[src/rtl/fifo_write_arbiter.sv]
// Round-robin arbiter sharing one async-FIFO write port among NREQ write-domain requesters.
// Optional saturating wFull stall counter: define FIFO_ARB_STALL_CNT_EN.
module fifo_write_arbiter #(
  parameter int NREQ      = 4,
  parameter int DSIZE     = 8,
  parameter int MAX_BURST = 4
) (
  input  logic                  wclk,
  input  logic                  wrst,
  input  logic [NREQ-1:0]       req_valid,
  input  logic [NREQ*DSIZE-1:0] req_data,
  input  logic [NREQ-1:0]       req_last,
  output logic [NREQ-1:0]       req_ready,
  input  logic                  wFull,
  output logic                  winc,
  output logic [DSIZE-1:0]      wData,
  output logic [NREQ-1:0]       grant,
  output logic                  busy
`ifdef FIFO_ARB_STALL_CNT_EN
  ,
  output logic [15:0]           stall_cnt
`endif
);

  localparam int PTR_W = (NREQ > 1) ? $clog2(NREQ) : 1;
  localparam int CNT_W = $clog2(MAX_BURST) + 1;

  typedef enum logic {
    IDLE  = 1'b0,
    BURST = 1'b1
  } state_t;

  state_t             state_reg, state_next;
  logic [NREQ-1:0]    grant_reg, grant_next;
  logic [PTR_W-1:0]   rr_ptr_reg, rr_ptr_next;
  logic [CNT_W-1:0]   beat_cnt_reg, beat_cnt_next;

  logic [NREQ-1:0]    rot_valid;
  logic [NREQ-1:0]    rot_pick;
  logic [2*NREQ-1:0]  dbl_pick;
  logic [NREQ-1:0]    pick_onehot;
  logic [PTR_W-1:0]   g_idx;
  logic [PTR_W-1:0]   g_succ;
  logic               g_valid;
  logic               g_last;
  logic               last_beat;
  logic               xfer;
  logic               burst_end;
  logic [DSIZE-1:0]   masked_data [NREQ];
  logic [DSIZE-1:0]   wdata_or;

  // Rotate so rr_ptr sits at bit 0, isolate the lowest set bit, rotate back.
  always_comb begin
    rot_valid   = NREQ'({req_valid, req_valid} >> rr_ptr_reg);
    rot_pick    = rot_valid & (-rot_valid);
    dbl_pick    = {{NREQ{1'b0}}, rot_pick} << rr_ptr_reg;
    pick_onehot = dbl_pick[NREQ-1:0] | dbl_pick[2*NREQ-1:NREQ];
  end

  always_comb begin
    g_idx = '0;
    for (int k = 0; k < NREQ; k++) begin
      if (grant_reg[k]) g_idx = PTR_W'(k);
    end
    g_succ = (g_idx == PTR_W'(NREQ - 1)) ? '0 : g_idx + PTR_W'(1);
  end

  assign busy      = (state_reg == BURST);
  assign g_valid   = |(req_valid & grant_reg);
  assign g_last    = |(req_last & grant_reg);
  assign last_beat = (beat_cnt_reg == CNT_W'(MAX_BURST - 1));
  assign xfer      = busy && g_valid && !wFull;
  // An absent beat ends the burst even while the FIFO is full.
  assign burst_end = busy && (!g_valid || (xfer && (g_last || last_beat)));

  assign winc      = xfer;
  assign req_ready = (busy && !wFull) ? grant_reg : '0;
  assign grant     = grant_reg;

  generate
    for (genvar gi = 0; gi < NREQ; gi++) begin : g_mask
      assign masked_data[gi] = req_data[gi*DSIZE +: DSIZE] & {DSIZE{grant_reg[gi]}};
    end
  endgenerate

  always_comb begin
    wdata_or = '0;
    for (int k = 0; k < NREQ; k++) begin
      wdata_or = wdata_or | masked_data[k];
    end
  end

  assign wData = wdata_or;

  always_ff @(posedge wclk or negedge wrst) begin
    if (!wrst) begin
      state_reg    <= IDLE;
      grant_reg    <= '0;
      rr_ptr_reg   <= '0;
      beat_cnt_reg <= '0;
    end else begin
      state_reg    <= state_next;
      grant_reg    <= grant_next;
      rr_ptr_reg   <= rr_ptr_next;
      beat_cnt_reg <= beat_cnt_next;
    end
  end

  always_comb begin
    state_next    = state_reg;
    grant_next    = grant_reg;
    rr_ptr_next   = rr_ptr_reg;
    beat_cnt_next = beat_cnt_reg;
    case (state_reg)
      IDLE: begin
        if (|req_valid) begin
          grant_next    = pick_onehot;
          beat_cnt_next = '0;
          state_next    = BURST;
        end
      end
      BURST: begin
        if (burst_end) begin
          state_next    = IDLE;
          grant_next    = '0;
          rr_ptr_next   = g_succ;
          beat_cnt_next = '0;
        end else if (xfer) begin
          beat_cnt_next = beat_cnt_reg + CNT_W'(1);
        end
      end
      default: begin
        state_next = IDLE;
        grant_next = '0;
      end
    endcase
  end

`ifdef FIFO_ARB_STALL_CNT_EN
  logic [15:0] stall_cnt_reg;

  always_ff @(posedge wclk or negedge wrst) begin
    if (!wrst) begin
      stall_cnt_reg <= '0;
    end else if (busy && g_valid && wFull && (stall_cnt_reg != 16'hFFFF)) begin
      stall_cnt_reg <= stall_cnt_reg + 16'd1;
    end
  end

  assign stall_cnt = stall_cnt_reg;
`endif

  // Structural invariants of the grant register and the write strobe.
  a_grant_onehot0 : assert property (@(posedge wclk) disable iff (!wrst) $onehot0(grant_reg));
  a_busy_granted  : assert property (@(posedge wclk) disable iff (!wrst) busy |-> (grant_reg != '0));
  a_no_full_write : assert property (@(posedge wclk) disable iff (!wrst) winc |-> !wFull);

endmodule

[config.mk]
export PLATFORM = asap7
export DESIGN_NAME = fifo_write_arbiter
export DESIGN_NICKNAME = d
export VERILOG_FILES = /design/src/rtl/fifo_write_arbiter.sv
export SDC_FILE = /design/constraint.sdc
export NUM_CORES = 1
export LEC_CHECK = 0
export BUFFER_PORTS_ARGS = -buffer_cell BUFx4_ASAP7_75t_R
export CELL_PAD_IN_SITES_DETAIL_PLACEMENT = 0
export CELL_PAD_IN_SITES_GLOBAL_PLACEMENT = 1
export CORE_MARGIN = 2
export CORE_UTILIZATION = 35
export CORNER = TC
export CTS_CLUSTER_SIZE = 8
export DETAILED_ROUTE_END_ITERATION = 10
export PLACE_DENSITY = 0.94
export SLEW_MARGIN = 15
export SYNTH_ARGS = -nofsm -noshare
export SYNTH_HDL_FRONTEND = slang
export SYNTH_SLANG_ARGS = --single-unit
[constraint.sdc]
# times in ps, capacitances in fF
create_clock -name wclk -period 470 [get_ports wclk]
set_clock_uncertainty 5 [all_clocks]
set_input_delay 0 -clock wclk [delete_from_list [all_inputs] [get_ports wclk]]
set_output_delay 0 -clock wclk [all_outputs]
set_load 1 [all_outputs]
[asap7_excerpts/config.mk]
# Some lines of asap7/config.mk
# A value set with ?= is a default, which the design's own settings replace.
export DONT_USE_CELLS          = *x1p*_ASAP7* *xp*_ASAP7*
export DONT_USE_CELLS          += SDF* ICG*
export PLACE_DENSITY ?= 0.60
export MIN_ROUTING_LAYER       ?= M2
export MIN_CLK_ROUTING_LAYER   ?= M4
export MAX_ROUTING_LAYER       ?= M7
[asap7_excerpts/tech.lef]
# Some lines of asap7/lef/asap7_tech_1x_201209.lef
LAYER M2
  TYPE ROUTING ;
  DIRECTION HORIZONTAL ;
  WIDTH 0.018 ;
  PITCH 0.045 0.036 ;
END M2
LAYER M3
  TYPE ROUTING ;
  DIRECTION VERTICAL ;
  PITCH 0.036 ;
  WIDTH 0.018 ;
END M3
LAYER M4
  TYPE ROUTING ;
  DIRECTION HORIZONTAL ;
  PITCH 0.048 ;
  WIDTH 0.024 ;
END M4
LAYER M5
  TYPE ROUTING ;
  DIRECTION VERTICAL ;
  PITCH 0.048 ;
  WIDTH 0.024 ;
END M5
LAYER M6
  TYPE ROUTING ;
  DIRECTION HORIZONTAL ;
  PITCH 0.064 ;
  WIDTH 0.032 ;
END M6
LAYER M7
  TYPE ROUTING ;
  DIRECTION VERTICAL ;
  PITCH 0.064 ;
  WIDTH 0.032 ;
  TYPE ROUTING ;
  DIRECTION VERTICAL ;
END M7
# Some lines of asap7/lef/asap7sc7p5t_28_R_1x_220121a.lef
SITE asap7sc7p5t
  CLASS CORE ;
  SIZE 0.054 BY 0.270 ;
END asap7sc7p5t
[asap7_excerpts/setRC.tcl]
# Some lines of asap7/setRC.tcl
# Resistance in kohm and capacitance in fF, per um of wire. Final timing uses extracted values instead.
set_layer_rc -layer M2 -resistance 4.62311E-02 -capacitance 1.84542E-01
set_layer_rc -layer M3 -resistance 3.63251E-02 -capacitance 1.53955E-01
set_layer_rc -layer M4 -resistance 2.03083E-02 -capacitance 1.89434E-01
set_layer_rc -layer M5 -resistance 1.93005E-02 -capacitance 1.71593E-01
set_layer_rc -layer M6 -resistance 1.18619E-02 -capacitance 1.76146E-01
set_layer_rc -layer M7 -resistance 1.25311E-02 -capacitance 1.47030E-01
set_wire_rc -signal -resistance 3.23151E-02 -capacitance 1.73323E-01
set_wire_rc -clock -resistance 5.13971E-02 -capacitance 1.44549E-01
[asap7_excerpts/cells.lib]
/* An excerpt, not the whole library; the values are those that the flow read. Cells: for some kinds
   of gate, the type with the most instances after synthesis of the first run. Some cells of the
   worst setup path after layout of the first run are included. Delay tables are given for some arcs
   of that path, cut to the rows and columns near its slews and loads. Where several tables fit an
   arc's edges, the slowest sets its delay; tables that set no delay on this path are left out.
   Units and nominal conditions, the same in each file, are given once. Other cells, attributes and
   tables are omitted. */
/* asap7/lib/NLDM/asap7sc7p5t_AO_RVT_TT_nldm_211120.lib.gz */
library (asap7sc7p5t_AO_RVT_TT_nldm_211120) {
  delay_model : table_lookup;
  capacitive_load_unit (1,ff);
  leakage_power_unit : "1pW";
  time_unit : "1ps";
  voltage_unit : "1V";
  nom_temperature : 25;
  nom_voltage : 0.7;
  operating_conditions (PVT_0P7V_25C) {
    process : 1;
    temperature : 25;
    voltage : 0.7;
  }
  lu_table_template (delay_template_7x7_x1) {
    variable_1 : input_net_transition;
    variable_2 : total_output_net_capacitance;
  }
  cell (AO21x1_ASAP7_75t_R) {
    area : 0.08748;
    leakage_power () {
      value : 121.333;
    }
    pin (Y) {
      direction : output;
      function : "(A1 * A2) + (B)";
      timing () {
        related_pin : "B";
        timing_sense : positive_unate;
        timing_type : combinational;
        when : "(!A1 * A2)";
        cell_rise (delay_template_7x7_x1) {
          index_1 ("10, 20");
          index_2 ("0.72, 1.44");
          values ( \
            "15.5146, 18.6053", \
            "18.483, 21.5831" \
          );
        }
      }
    }
    pin (A1) {
      direction : input;
      capacitance : 0.556025;
      rise_capacitance : 0.556025;
      fall_capacitance : 0.547479;
    }
    pin (A2) {
      direction : input;
      capacitance : 0.57002;
      rise_capacitance : 0.57002;
      fall_capacitance : 0.56961;
    }
    pin (B) {
      direction : input;
      capacitance : 0.570737;
      rise_capacitance : 0.56451;
      fall_capacitance : 0.570737;
    }
  }
  cell (AO22x2_ASAP7_75t_R) {
    area : 0.1458;
    pin (Y) {
      direction : output;
      function : "(A1 * A2) + (B1 * B2)";
      timing () {
        related_pin : "B2";
        timing_sense : positive_unate;
        timing_type : combinational;
        when : "(!A1 * A2 * B1)";
        cell_rise (delay_template_7x7_x1) {
          index_1 ("80, 160");
          index_2 ("2.88, 5.76, 11.52");
          values ( \
            "42.8416, 49.4764, 61.54", \
            "53.0451, 59.9119, 71.9701" \
          );
        }
      }
    }
    pin (A1) {
      direction : input;
      capacitance : 0.510194;
      rise_capacitance : 0.510194;
      fall_capacitance : 0.509148;
    }
    pin (A2) {
      direction : input;
      capacitance : 0.558678;
      rise_capacitance : 0.552116;
      fall_capacitance : 0.558678;
    }
    pin (B1) {
      direction : input;
      capacitance : 0.546109;
      rise_capacitance : 0.546109;
      fall_capacitance : 0.537744;
    }
    pin (B2) {
      direction : input;
      capacitance : 0.584891;
      rise_capacitance : 0.584861;
      fall_capacitance : 0.584891;
    }
  }
}
/* asap7/lib/NLDM/asap7sc7p5t_INVBUF_RVT_TT_nldm_220122.lib.gz */
library (asap7sc7p5t_INVBUF_RVT_TT_nldm_211120) {
  lu_table_template (delay_template_7x7_x1) {
    variable_1 : input_net_transition;
    variable_2 : total_output_net_capacitance;
  }
  cell (INVx1_ASAP7_75t_R) {
    area : 0.04374;
    leakage_power () {
      value : 51.1588;
    }
    pin (Y) {
      direction : output;
      function : "!A";
      timing () {
        related_pin : "A";
        timing_sense : negative_unate;
        timing_type : combinational;
        cell_rise (delay_template_7x7_x1) {
          index_1 ("20, 40");
          index_2 ("2.88, 5.76, 11.52");
          values ( \
            "21.1646, 32.4575, 55.0418", \
            "28.2361, 39.9619, 62.513" \
          );
        }
      }
    }
    pin (A) {
      direction : input;
      capacitance : 0.619928;
      rise_capacitance : 0.619928;
      fall_capacitance : 0.619647;
    }
  }
}
/* asap7/lib/NLDM/asap7sc7p5t_OA_RVT_TT_nldm_211120.lib.gz */
library (asap7sc7p5t_OA_RVT_TT_nldm_211120) {
  lu_table_template (delay_template_7x7_x1) {
    variable_1 : input_net_transition;
    variable_2 : total_output_net_capacitance;
  }
  cell (OA21x2_ASAP7_75t_R) {
    area : 0.10206;
    pin (Y) {
      direction : output;
      function : "(A1 * B) + (A2 * B)";
      timing () {
        related_pin : "A1";
        timing_sense : positive_unate;
        timing_type : combinational;
        cell_rise (delay_template_7x7_x1) {
          index_1 ("20, 40");
          index_2 ("2.88, 5.76");
          values ( \
            "29.4723, 35.859", \
            "35.1185, 41.488" \
          );
        }
      }
    }
    pin (A1) {
      direction : input;
      capacitance : 0.554684;
      rise_capacitance : 0.547145;
      fall_capacitance : 0.554684;
    }
    pin (A2) {
      direction : input;
      capacitance : 0.584891;
      rise_capacitance : 0.583924;
      fall_capacitance : 0.584891;
    }
    pin (B) {
      direction : input;
      capacitance : 0.572654;
      rise_capacitance : 0.572654;
      fall_capacitance : 0.565111;
    }
  }
}
/* asap7/lib/NLDM/asap7sc7p5t_SEQ_RVT_TT_nldm_220123.lib */
library (asap7sc7p5t_SEQ_RVT_TT_nldm_220123) {
  lu_table_template (delay_template_7x7) {
    variable_1 : input_net_transition;
    variable_2 : total_output_net_capacitance;
  }
  cell (DFFASRHQNx1_ASAP7_75t_R) {
    area : 0.37908;
    leakage_power () {
      value : 288.555;
    }
    pin (QN) {
      direction : output;
      function : "IQN";
      timing () {
        related_pin : "CLK";
        timing_sense : non_unate;
        timing_type : rising_edge;
        cell_fall (delay_template_7x7) {
          index_1 ("10, 20, 40");
          index_2 ("1.44, 2.88");
          values ( \
            "59.8579, 68.9454", \
            "63.2169, 72.3062", \
            "68.8819, 77.9739" \
          );
        }
      }
    }
    pin (CLK) {
      direction : input;
      capacitance : 0.462899;
      rise_capacitance : 0.462899;
      fall_capacitance : 0.461096;
    }
    pin (D) {
      direction : input;
      capacitance : 0.561679;
      rise_capacitance : 0.561679;
      fall_capacitance : 0.558755;
    }
    pin (RESETN) {
      direction : input;
      capacitance : 0.73979;
      rise_capacitance : 0.73979;
      fall_capacitance : 0.737324;
    }
    pin (SETN) {
      direction : input;
      capacitance : 1.07945;
      rise_capacitance : 1.07724;
      fall_capacitance : 1.07945;
    }
    ff (IQN,IQNN) {
      clear : "!SETN";
      clocked_on : "CLK";
      next_state : "!D";
      preset : "!RESETN";
    }
  }
}
/* asap7/lib/NLDM/asap7sc7p5t_SIMPLE_RVT_TT_nldm_211120.lib.gz */
library (asap7sc7p5t_SIMPLE_RVT_TT_nldm_211120) {
  lu_table_template (delay_template_7x7_x1) {
    variable_1 : input_net_transition;
    variable_2 : total_output_net_capacitance;
  }
  cell (AND5x1_ASAP7_75t_R) {
    area : 0.11664;
    pin (Y) {
      direction : output;
      function : "(A * B * C * D * E)";
      timing () {
        related_pin : "D";
        timing_sense : positive_unate;
        timing_type : combinational;
        cell_rise (delay_template_7x7_x1) {
          index_1 ("20, 40, 80");
          index_2 ("5.76, 11.52, 23.04");
          values ( \
            "63.0427, 86.5839, 132.24", \
            "66.12, 89.6583, 135.326", \
            "71.088, 94.7693, 140.462" \
          );
        }
      }
    }
    pin (A) {
      direction : input;
      capacitance : 0.515454;
      rise_capacitance : 0.513543;
      fall_capacitance : 0.515454;
    }
    pin (B) {
      direction : input;
      capacitance : 0.467662;
      rise_capacitance : 0.467662;
      fall_capacitance : 0.45698;
    }
    pin (C) {
      direction : input;
      capacitance : 0.466734;
      rise_capacitance : 0.466734;
      fall_capacitance : 0.454886;
    }
    pin (D) {
      direction : input;
      capacitance : 0.468173;
      rise_capacitance : 0.468173;
      fall_capacitance : 0.455267;
    }
    pin (E) {
      direction : input;
      capacitance : 0.505024;
      rise_capacitance : 0.505024;
      fall_capacitance : 0.491115;
    }
  }
  cell (NOR2x1_ASAP7_75t_R) {
    area : 0.08748;
    leakage_power () {
      value : 82.0628;
    }
    pin (Y) {
      direction : output;
      function : "(!A * !B)";
    }
    pin (A) {
      direction : input;
      capacitance : 1.00136;
      rise_capacitance : 0.963743;
      fall_capacitance : 1.00136;
    }
    pin (B) {
      direction : input;
      capacitance : 1.01718;
      rise_capacitance : 1.01718;
      fall_capacitance : 1.01471;
    }
  }
}
# Cells and area after synthesis of the first run, for the excerpt's cell types
[synth_cell_usage]
columns = ["lib_cell", "count", "total_area_um2"]
rows = [
  ["AO21x1", 12, 1.050],
  ["DFFASRHQNx1", 10, 3.791],
  ["NOR2x1", 9, 0.787],
  ["INVx1", 9, 0.394],
  ["OA21x2", 3, 0.306],
  ["AO22x2", 2, 0.292],
  ["AND5x1", 1, 0.117],
  ["types not in the excerpt (21)", 57, 6.648],
  ["total", 103, 13.384],
]

# Worst setup path after layout of the first run, arc by arc
# Extracted parasitics: loads include the wires, and delays are computed at the effective capacitance, not at the whole load.
[layout_launch]
path_type = "reg2reg"
launch_clock_arrival_ps = 39.0
[layout_arcs]
columns = ["lib_cell", "pins", "edge_in_out", "wire_delay_in_ps", "in_slew_ps", "fanout", "load_fF", "arc_delay_ps", "out_arrival_ps"]
rows = [
  ["DFFASRHQNx1", "CLK to QN", "rise to fall", 0.0, 18.6, 3, 2.35, 68.4, 107.4],
  ["INVx1", "A to Y", "fall to rise", 0.2, 35.0, 13, 8.80, 49.7, 157.3],
  ["AO22x2", "B2 to Y", "rise to rise", 0.3, 84.4, 4, 3.17, 44.0, 201.6],
  ["OA21x2", "A1 to Y", "rise to rise", 0.2, 21.7, 5, 3.86, 32.0, 233.8],
  ["AND5x1", "D to Y", "rise to rise", 0.2, 23.0, 1, 0.91, 43.7, 277.7],
  ["AO21x1", "B to Y", "rise to rise", 0.1, 18.5, 1, 0.77, 18.2, 296.0],
]
[layout_capture]
arrival_ps = 296.1
required_time_ps = 489.1
path_slack_ps = 193.0

==> results of run 1 <==
path summary, 6_finish.rpt:
kind	start	depth (start not counted)	end	slack (ps)
hold reg to reg	beat_cnt_reg[2]	2	beat_cnt_reg[2]	70
min in group asynchronous	wrst	4	grant[2]	4
max in group asynchronous	wrst	4	beat_cnt_reg[1]	439
hold / removal	req_valid[3]	3	grant[3]	1
setup reg to reg	grant[1]	5	beat_cnt_reg[0]	193
setup / recovery	grant[1]	5	beat_cnt_reg[0]	193
kinds of logic after synthesis:
group / Yosys count
compound gates: 52
simple gates: 21
buf+inv: 19
flops: 10
other cells: 1
critical path, stage by stage, from the launching register on:
cell and delay (ps):
DFFASRHQNx1 68, INVx1 50, AO22x2 44, OA21x2 32, AND5x1 44, AO21x1 18
synthesized netlist by cell type (all sizes together):
master | n | area (um2)
INV | 12 | 0.583
NOR2 | 9 | 0.787
OR4 | 1 | 0.102
NAND2 | 4 | 0.350
AOI211 | 2 | 0.350
AO32 | 4 | 0.467
AOI22 | 2 | 0.292
AND5 | 1 | 0.117
AO221 | 8 | 1.17
OA211 | 2 | 0.233
TIEHI | 1 | 0.0437
OA21 | 3 | 0.306
OR3 | 2 | 0.175
AO21 | 14 | 1.25
OAI21 | 5 | 0.583
AND3 | 2 | 0.175
AO22 | 12 | 1.60
BUF | 7 | 0.831
OR2 | 2 | 0.175
DFFASRHQN | 10 | 3.79
area by class of cell:
class	count	area (um2)	area share, %
Multi-Input combinational cell	73	8.14	38.9
Timing Repair Buffer	65	6.49	31.0
Sequential cell	10	3.79	18.1
Tap cell	44	1.28	6.13
Inverter	12	0.583	2.79
Tie cell	10	0.437	2.09
Clock buffer	3	0.219	1.04
stage by stage:
stage | hold WS (ps) | area (um2) | std cells | util (%) | setup WS (ps)
detailed placement | -1.28 | 20.4 | 209 | 56.2 | 194
finish | 1.35 | 20.9 | 217 | 57.8 | 193
global route | 1.45 | 20.9 | 217 | 57.8 | 183
global placement | -1.51 | 20.4 | 209 | 56.2 | 202
CTS | 0.562 | 20.9 | 217 | 57.8 | 193
floorplan | -26.2 | 13.8 | 112 | - | 236
report_power, final:
group	total [uW]	switching [uW]	leakage, uW	internal [uW]
combinational	150	65.8	0.0151	83.9
clock	14.6	8.04	0.000205	6.57
sequential	51.6	16.8	0.00157	34.8
total	216	90.6	0.0168	125
metal layers:
layer / part of all wire (%) / track usage, % / vias up
M1: - / - / 522
M2: 28 / 9.39 / 670
M3: 43 / 10.1 / 114
M4: 9.4 / 2.04 / 70
M5: 19 / 5.23 / 0
M6: 0 / 0 / 0
M7: 0 / 0 / -
repair_timing:
| action | CTS | global route |
|---|---|---|
| hold buffers | 5 | 0 |
| endpoints found under the hold margin | 12 | 0 |
| setup buffers | 0 | 0 |
==> out/metrics.yaml, run 1 <==
status: "finished, final reports clean"
yosysSeqAreaShare_pct: 28.3
largest_register_ffs: 4
drtAntennaViolNets: 0
fin_tns_setup_ps: 0
wl_m4_um: 43
drc: 0
post-dp-hpwl_um: 395
worstPathArrival_ps: 296
antenna_cells: 0
p_leak_uw: 0.0168
first_pass_iters: 3
final_nets: 218
start_util_pct: 36.9
drv_slew: 0
final_layout_size_suffix_gt1_share_pct: 47.4
num_vias: 1376
max_freq_ghz: 3.61
area_growth_pct: 56.4
final_cell_mix: "BUFx4 (60), AO21x1 (12), AO22x1 (10), DFFASRHQNx1 (10), TIEHIx1 (10)"
crit_path_start_kind: "register"
cp_max_fo: 13
grt_pass1_vias: 1371
clock_path_buffers: 2
hold_class: "in -> reg"
fin_crit_ps: 277
final_common_cell: "BUFx4"
slew_headroom_pct: 72.5
wl_m2_um: 126
clk_latency_ps: 39
synthSimpleGateAreaFrac_pct: 14.1
rsz0062_at_grt: "no"
vdd_drop_max_uv: 2480
place_congestion: 0.537
grt-ovfl-total: 0
power.total_uw: 216
via_per_inst: 6.34
die_y_um: 10.2
critPathKind: "reg -> reg"
wire_per_inst_um: 2.10
fp.dieArea_um2: 104
portBuffers: 60
synth_comb_area_leader: "compound AO/OA/AOI/OAI gates"
cts_buffers: 3
synth_seq_cells: 10
rows: 22
cts_tree: "built"
p_per_area_nw_per_um2: 10300
end_kind: "register"
synth-xor-area-share_pct: 0
cts_sinks: 10
die_w_um: 10.2
finalSetupViolCount: 0
drt_iter0_drc: 46
ys.warnings.count: 1
routed_wl_um: 456
grt_first_pass_wirelength_um: 693
dr_wl_m3_um: 198
ctsResizeCount: 0
ios: 61
maxCapViolations: 0
htree_levels: 1
syn_inst: 103
worst-endpoint-required_ps: 489
fin_crit_sh_pct: 58.9
grt_max_degree: 15
ys_types: 28
synth_adder_area_share_pct: 0
core_area_um2: 36.2
synth-compound-area-share_pct: 46.7
synth.cell_area_um2: 13.4
fillers: 206
grtUsageTotal_pct: 5.39
clkSlewWorstSetupHoldPaths_ps: 19
syn-mean-instance-area_um2: 0.130
worst_slew_pin_slew_ps: 88.1
root_buffer: "BUFx2"
hold_violations: 0
(Power assumes the default switching activity.)
==> run 2, diff against run 1 <==
--- a/config.mk
+++ b/config.mk
@@ -9,11 +9,11 @@
 export CELL_PAD_IN_SITES_DETAIL_PLACEMENT = 0
 export CELL_PAD_IN_SITES_GLOBAL_PLACEMENT = 1
 export CORE_MARGIN = 2
-export CORE_UTILIZATION = 35
+export CORE_UTILIZATION = 33
 export CORNER = TC
 export CTS_CLUSTER_SIZE = 8
 export DETAILED_ROUTE_END_ITERATION = 10
-export PLACE_DENSITY = 0.94
+export PLACE_DENSITY = 0.9
 export SLEW_MARGIN = 15
 export SYNTH_ARGS = -nofsm -noshare
 export SYNTH_HDL_FRONTEND = slang
==> constraint.sdc (replaced) <==
# times in ps, capacitances in fF
create_clock -name wclk -period 280 [get_ports wclk]
set_clock_uncertainty 5 [all_clocks]
set_input_delay 0 -clock wclk [delete_from_list [all_inputs] [get_ports wclk]]
set_output_delay 0 -clock wclk [all_outputs]
set_load 1 [all_outputs]
==> run 2 against run 1 <==
Net effect:
- non-clock buffer count is 6 higher
- global-route usage down 0.14 points
- final cell count is 3.2% higher
==> out/metrics.yaml, run 2 (synthesis gave the netlist of run 1 again) <==
status: "finished, final reports clean"
p_int_uw: 234
crit_chain: "INVx1 > BUFx3 > AO22x1 > AO221x1 > BUFx4"
wire_per_inst_um: 2.05
root_buffer: "BUFx2"
rsz0062_at_grt: "no"
clock_path_buffers: 2
final_cell_mix: "BUFx4 (60), AO21x1 (12), AO22x1 (10), DFFASRHQNx1 (10), TIEHIx1 (10)"
die_y_um: 10.4
reg2reg_from: "grant[3]"
reg2regPathDepth: 5
htree_levels: 1
final_common_cell: "BUFx4"
p_leak_uw: 0.0179
slowest_stage: "DFFASRHQNx1"
seq_power_share_pct: 20.1
fin_crit_ps: 254
die_w_um: 10.4
place_congestion: 0.554
rows: 22
cts_tree: "built"
grt_max_degree: 12
area_growth_pct: 61.7
first_pass_iters: 4
vdd_drop_max_uv: 3790
cts_buffers: 3
fin_tns_setup_ps: 0
start_util_pct: 36.0
drc: 0
drtAntennaViolNets: 0
p_sw_uw: 154
fp.dieArea_um2: 107
grt_pass1_vias: 1345
post-dp-hpwl_um: 392
grtUsageTotal_pct: 5.25
antenna_cells: 0
max_freq_ghz: 3.94
clkSlewWorstSetupHoldPaths_ps: 22
end_kind: "output port"
r2r_slack_ps: 38
final_nets: 224
num_vias: 1386
via_per_inst: 6.19
maxCapViolations: 0
fin_util_pct: 58.2
worst-endpoint-required_ps: 275
worstPathArrival_ps: 249
finalSetupViolCount: 0
crit_path_start_kind: "register"
hold_class: "in -> async"
pwr-share-clk_pct: 9.8
swShare_pct: 39.7
combPwrFrac_pct: 70.1
grt_first_pass_wirelength_um: 734
cts_sinks: 10
hold_violations: 0
critPathKind: "reg -> out"
slew_headroom_pct: 80.6
routed_wl_um: 460
drv_slew: 0
core_area_um2: 37.2
clk_latency_ps: 41
ios: 61
max_stage_delay_ps: 63
largest_register_ffs: 4
r2r_end: "beat_cnt_reg[0]"
p_per_area_nw_per_um2: 18000
final_layout_size_suffix_gt1_share_pct: 49.4
drt_iter0_drc: 31
cp_max_fo: 9
worst_slew_pin_slew_ps: 62.1
portBuffers: 60
fin_crit_sh_pct: 90.6
grt-ovfl-total: 0
-- run 2: critical path: cells and delay by family, from the launching register on --
family / cells / cell delay [ps]
buffers and inverters: 3 / 86
DFF: 1 / 63
AOI/OAI and AO/OA: 2 / 59
-- run 2: power by group through the flow --
stage | Clock (uW) | Sequential [uW] | Combinational [uW]
after global routing | 39.5 | 79.5 | 288
after global placement | 0 | 78.4 | 272
after CTS | 38.0 | 78.0 | 275
after floorplan | 0 | 77.5 | 182
after detailed placement | 0 | 79.1 | 273
final | 38.0 | 78.0 | 273
-- run 2: metrics by stage --
stage,worst slack (ps),instance area [um2],hold WS (ps),power [uW],cells
after global placement,41.9,20.9,-1.55,350,215
after detailed placement,38.9,20.9,-1.42,352,215
final,26.3,21.6,1.76,389,224
after CTS,25.9,21.6,1.92,391,224
after global routing,16.7,21.6,3.51,407,224
after floorplan,45.6,13.8,-26.2,260,112
-- run 2: area by class of cell --
cell class                      instances  area (um2)
Multi-Input combinational cell         73        8.14
Inverter                               12       0.583
Sequential cell                        10        3.79
Fill cell                             218        15.6
Tap cell                               44        1.28
Timing Repair Buffer                   71        7.01
Clock buffer                            4       0.394
Tie cell                               10       0.437
-- run 2: per-layer routing --
| layer | vias up | routed length [um] | track usage (%) |
|---|---|---|---|
| M1 | 535 | - | - |
| M2 | 707 | 171 | 11.1 |
| M3 | 104 | 193 | 9.37 |
| M4 | 40 | 48 | 2.21 |
| M5 | 0 | 47 | 3.11 |
| M6 | 0 | 0 | 0 |
| M7 | - | 0 | 0 |
-- run 2: repair_timing --
action                                 CTS  global route
resized for setup                        0             0
endpoints found under the hold margin   12             0
hold buffers                             5             0
setup buffers                            0             0
-- run 2: worst max-delay path by stage --
stage,slack [ps],depth (start not counted),start,to
after floorplan,46,5,grant[2],beat_cnt_reg[0]
after global placement,42,5,grant[3],beat_cnt_reg[0]
after detailed placement,39,5,grant[3],beat_cnt_reg[1]
after CTS,26,5,grant[3],wData[0]
after global routing,17,5,grant[3],wData[5]
final,26,5,grant[3],wData[0]
==> run 3, diff against run 2 <==
--- a/config.mk
+++ b/config.mk
@@ -11,6 +11,7 @@
 export CORE_MARGIN = 2
 export CORE_UTILIZATION = 33
 export CORNER = TC
+export CTS_BUF_LIST = BUFx16f_ASAP7_75t_R
 export CTS_CLUSTER_SIZE = 8
 export DETAILED_ROUTE_END_ITERATION = 10
 export PLACE_DENSITY = 0.9
==> run 3 against run 2 <==
Net effect:
- clock-buffer cell count fell by 1
- final area rose by 2.6%
- critical endpoint unchanged
- final cell count fell by 0.45%
- worst setup slack improved by 7.1 ps
- largest power group unchanged
- critical path type unchanged
- sequential cell count did not move
==> out/metrics.yaml, run 3 (synthesis gave the netlist of run 1 again) <==
p_per_area_nw_per_um2: 20200
worstPathArrival_ps: 242
wl_m4_um: 46
pwr-share-clk_pct: 21.6
ios: 61
swShare_pct: 36.2
grt-ovfl-total: 0
largest_register_ffs: 4
htree_levels: 1
p_int_uw: 287
worst_slew_pin_slew_ps: 61.5
drc: 0
via_per_inst: 6.36
cts_tree: "built"
grtUsageTotal_pct: 5.45
die_y_um: 10.4
dr_wl_m3_um: 201
first_pass_iters: 4
drt_iter0_drc: 64
cts_sinks: 10
portBuffers: 60
clk_latency_ps: 35
hold_class: "in -> reg"
final_nets: 223
status: "finished, final reports clean"
final_layout_size_suffix_gt1_share_pct: 49.2
p_leak_uw: 0.0190
final_common_cell: "BUFx4"
start_util_pct: 36.0
area_growth_pct: 65.8
root_buffer: "BUFx16f"
fin_crit_ps: 247
slew_headroom_pct: 80.8
rows: 22
routed_wl_um: 470
grt_pass1_vias: 1347
whs_path_depth: 2
p_sw_uw: 162
critPathKind: "reg -> out"
combPwrFrac_pct: 60.9
min_to: "grant[2]"
vdd_drop_max_uv: 5340
finalSetupViolCount: 0
holdWs_ps: 1.32
max_freq_ghz: 4.06
drv_slew: 0
place_congestion: 0.554
cp_max_fo: 9
reg2regPathDepth: 5
max_stage_delay_ps: 59
die_w_um: 10.4
clock_path_buffers: 2
wl_m2_um: 173
hold_violations: 0
r2r_end: "grant[3]"
cts_buffers: 3
fin_crit_sh_pct: 88.0
num_vias: 1419
grt_max_degree: 12
post-dp-hpwl_um: 392
startpoint: "grant[3]"
critical-path-top-delay-family: "buffers and inverters"
seq_power_share_pct: 17.5
r2r_slack_ps: 36
reg2reg_from: "grant[3]"
crit_path_start_kind: "register"
fin_tns_setup_ps: 0
rsz0062_at_grt: "no"
hold_start: "req_valid[2]"
crit_chain: "INVx1 > BUFx3 > AO22x1 > AO221x1 > BUFx4"
grt_first_pass_wirelength_um: 751
slowest_stage: "DFFASRHQNx1"
clkSlewWorstSetupHoldPaths_ps: 8
end_kind: "output port"
core_area_um2: 37.2
ctsResizeCount: 0
path_buf_inv: 3
final_cell_mix: "BUFx4 (60), AO21x1 (12), AO22x1 (10), DFFASRHQNx1 (10), TIEHIx1 (10)"
maxCapViolations: 0
fp.dieArea_um2: 107
wire_per_inst_um: 2.11
worst-endpoint-required_ps: 275
drtAntennaViolNets: 0
antenna_cells: 0
-- run 3: changes by cell type in the layout (fill, tap and decap cells not counted), sizes merged --
| cell | change |
|---|---|
| INV | +1 |
| BUF | -2 |
-- run 3: how the worst max path moves through the flow --
stage | end | depth (start not counted)
CTS | wData[0] | 5
finish | wData[0] | 5
detailed placement | beat_cnt_reg[1] | 5
floorplan | beat_cnt_reg[0] | 5
global placement | beat_cnt_reg[0] | 5
global route | wData[5] | 5
-- run 3: per-layer routing --
layer / GRT usage (%) / part of all wire [%] / vias to the layer above
M4: 2.66 / 9.8 / 41
M3: 9.79 / 43 / 109
M7: 0 / 0 / -
M5: 3.11 / 10 / 0
M2: 11.3 / 37 / 736
M1: - / - / 533
M6: 0 / 0 / 0
-- run 3: cell type report --
cell class	instances	area, um2
well taps	44	1.28
multi-input cells	73	8.14
flip-flops and latches	10	3.79
inverters	12	0.583
repair buffers	70	6.94
clock inverters	1	0.0583
clock buffers	3	0.962
fillers	212	15.0
tie cells	10	0.437
-- run 3: worst register-to-register path, stage by stage, from the launching register on --
cell and delay (ps):
DFFASRHQNx1 61, INVx1 31, AO22x2 35, OA21x2 32, AO21x2 32, AO32x1 28
-- run 3: repair_timing --
| action | in CTS | in global routing |
|---|---|---|
| endpoints found under the setup margin | 0 | 0 |
| setup buffers | 0 | 0 |
| hold buffers | 4 | 0 |
| hold endpoints to repair | 11 | 0 |
-- run 3: metrics by stage --
step | power, uW | cells | cell area [um2] | setup WS (ps) | utilization [%]
final | 449 | 223 | 22.2 | 33.5 | 59.6
after global routing | 468 | 223 | 22.2 | 24.2 | 59.6
after CTS | 452 | 223 | 22.2 | 33.1 | 59.6
after detailed placement | 352 | 215 | 20.9 | 38.9 | 56.1
after global placement | 350 | 215 | 20.9 | 41.9 | 56.1
after floorplan | 260 | 112 | 13.8 | 45.6 | -
-- run 3: power groups by stage --
stage / Sequential (uW) / Clock, uW / Combinational, uW
CTS: 78.6 / 97.4 / 276
floorplan: 77.5 / 0 / 182
finish: 78.4 / 96.9 / 274
global placement: 78.4 / 0 / 272
global route: 80.2 / 100 / 288
detailed placement: 79.1 / 0 / 273
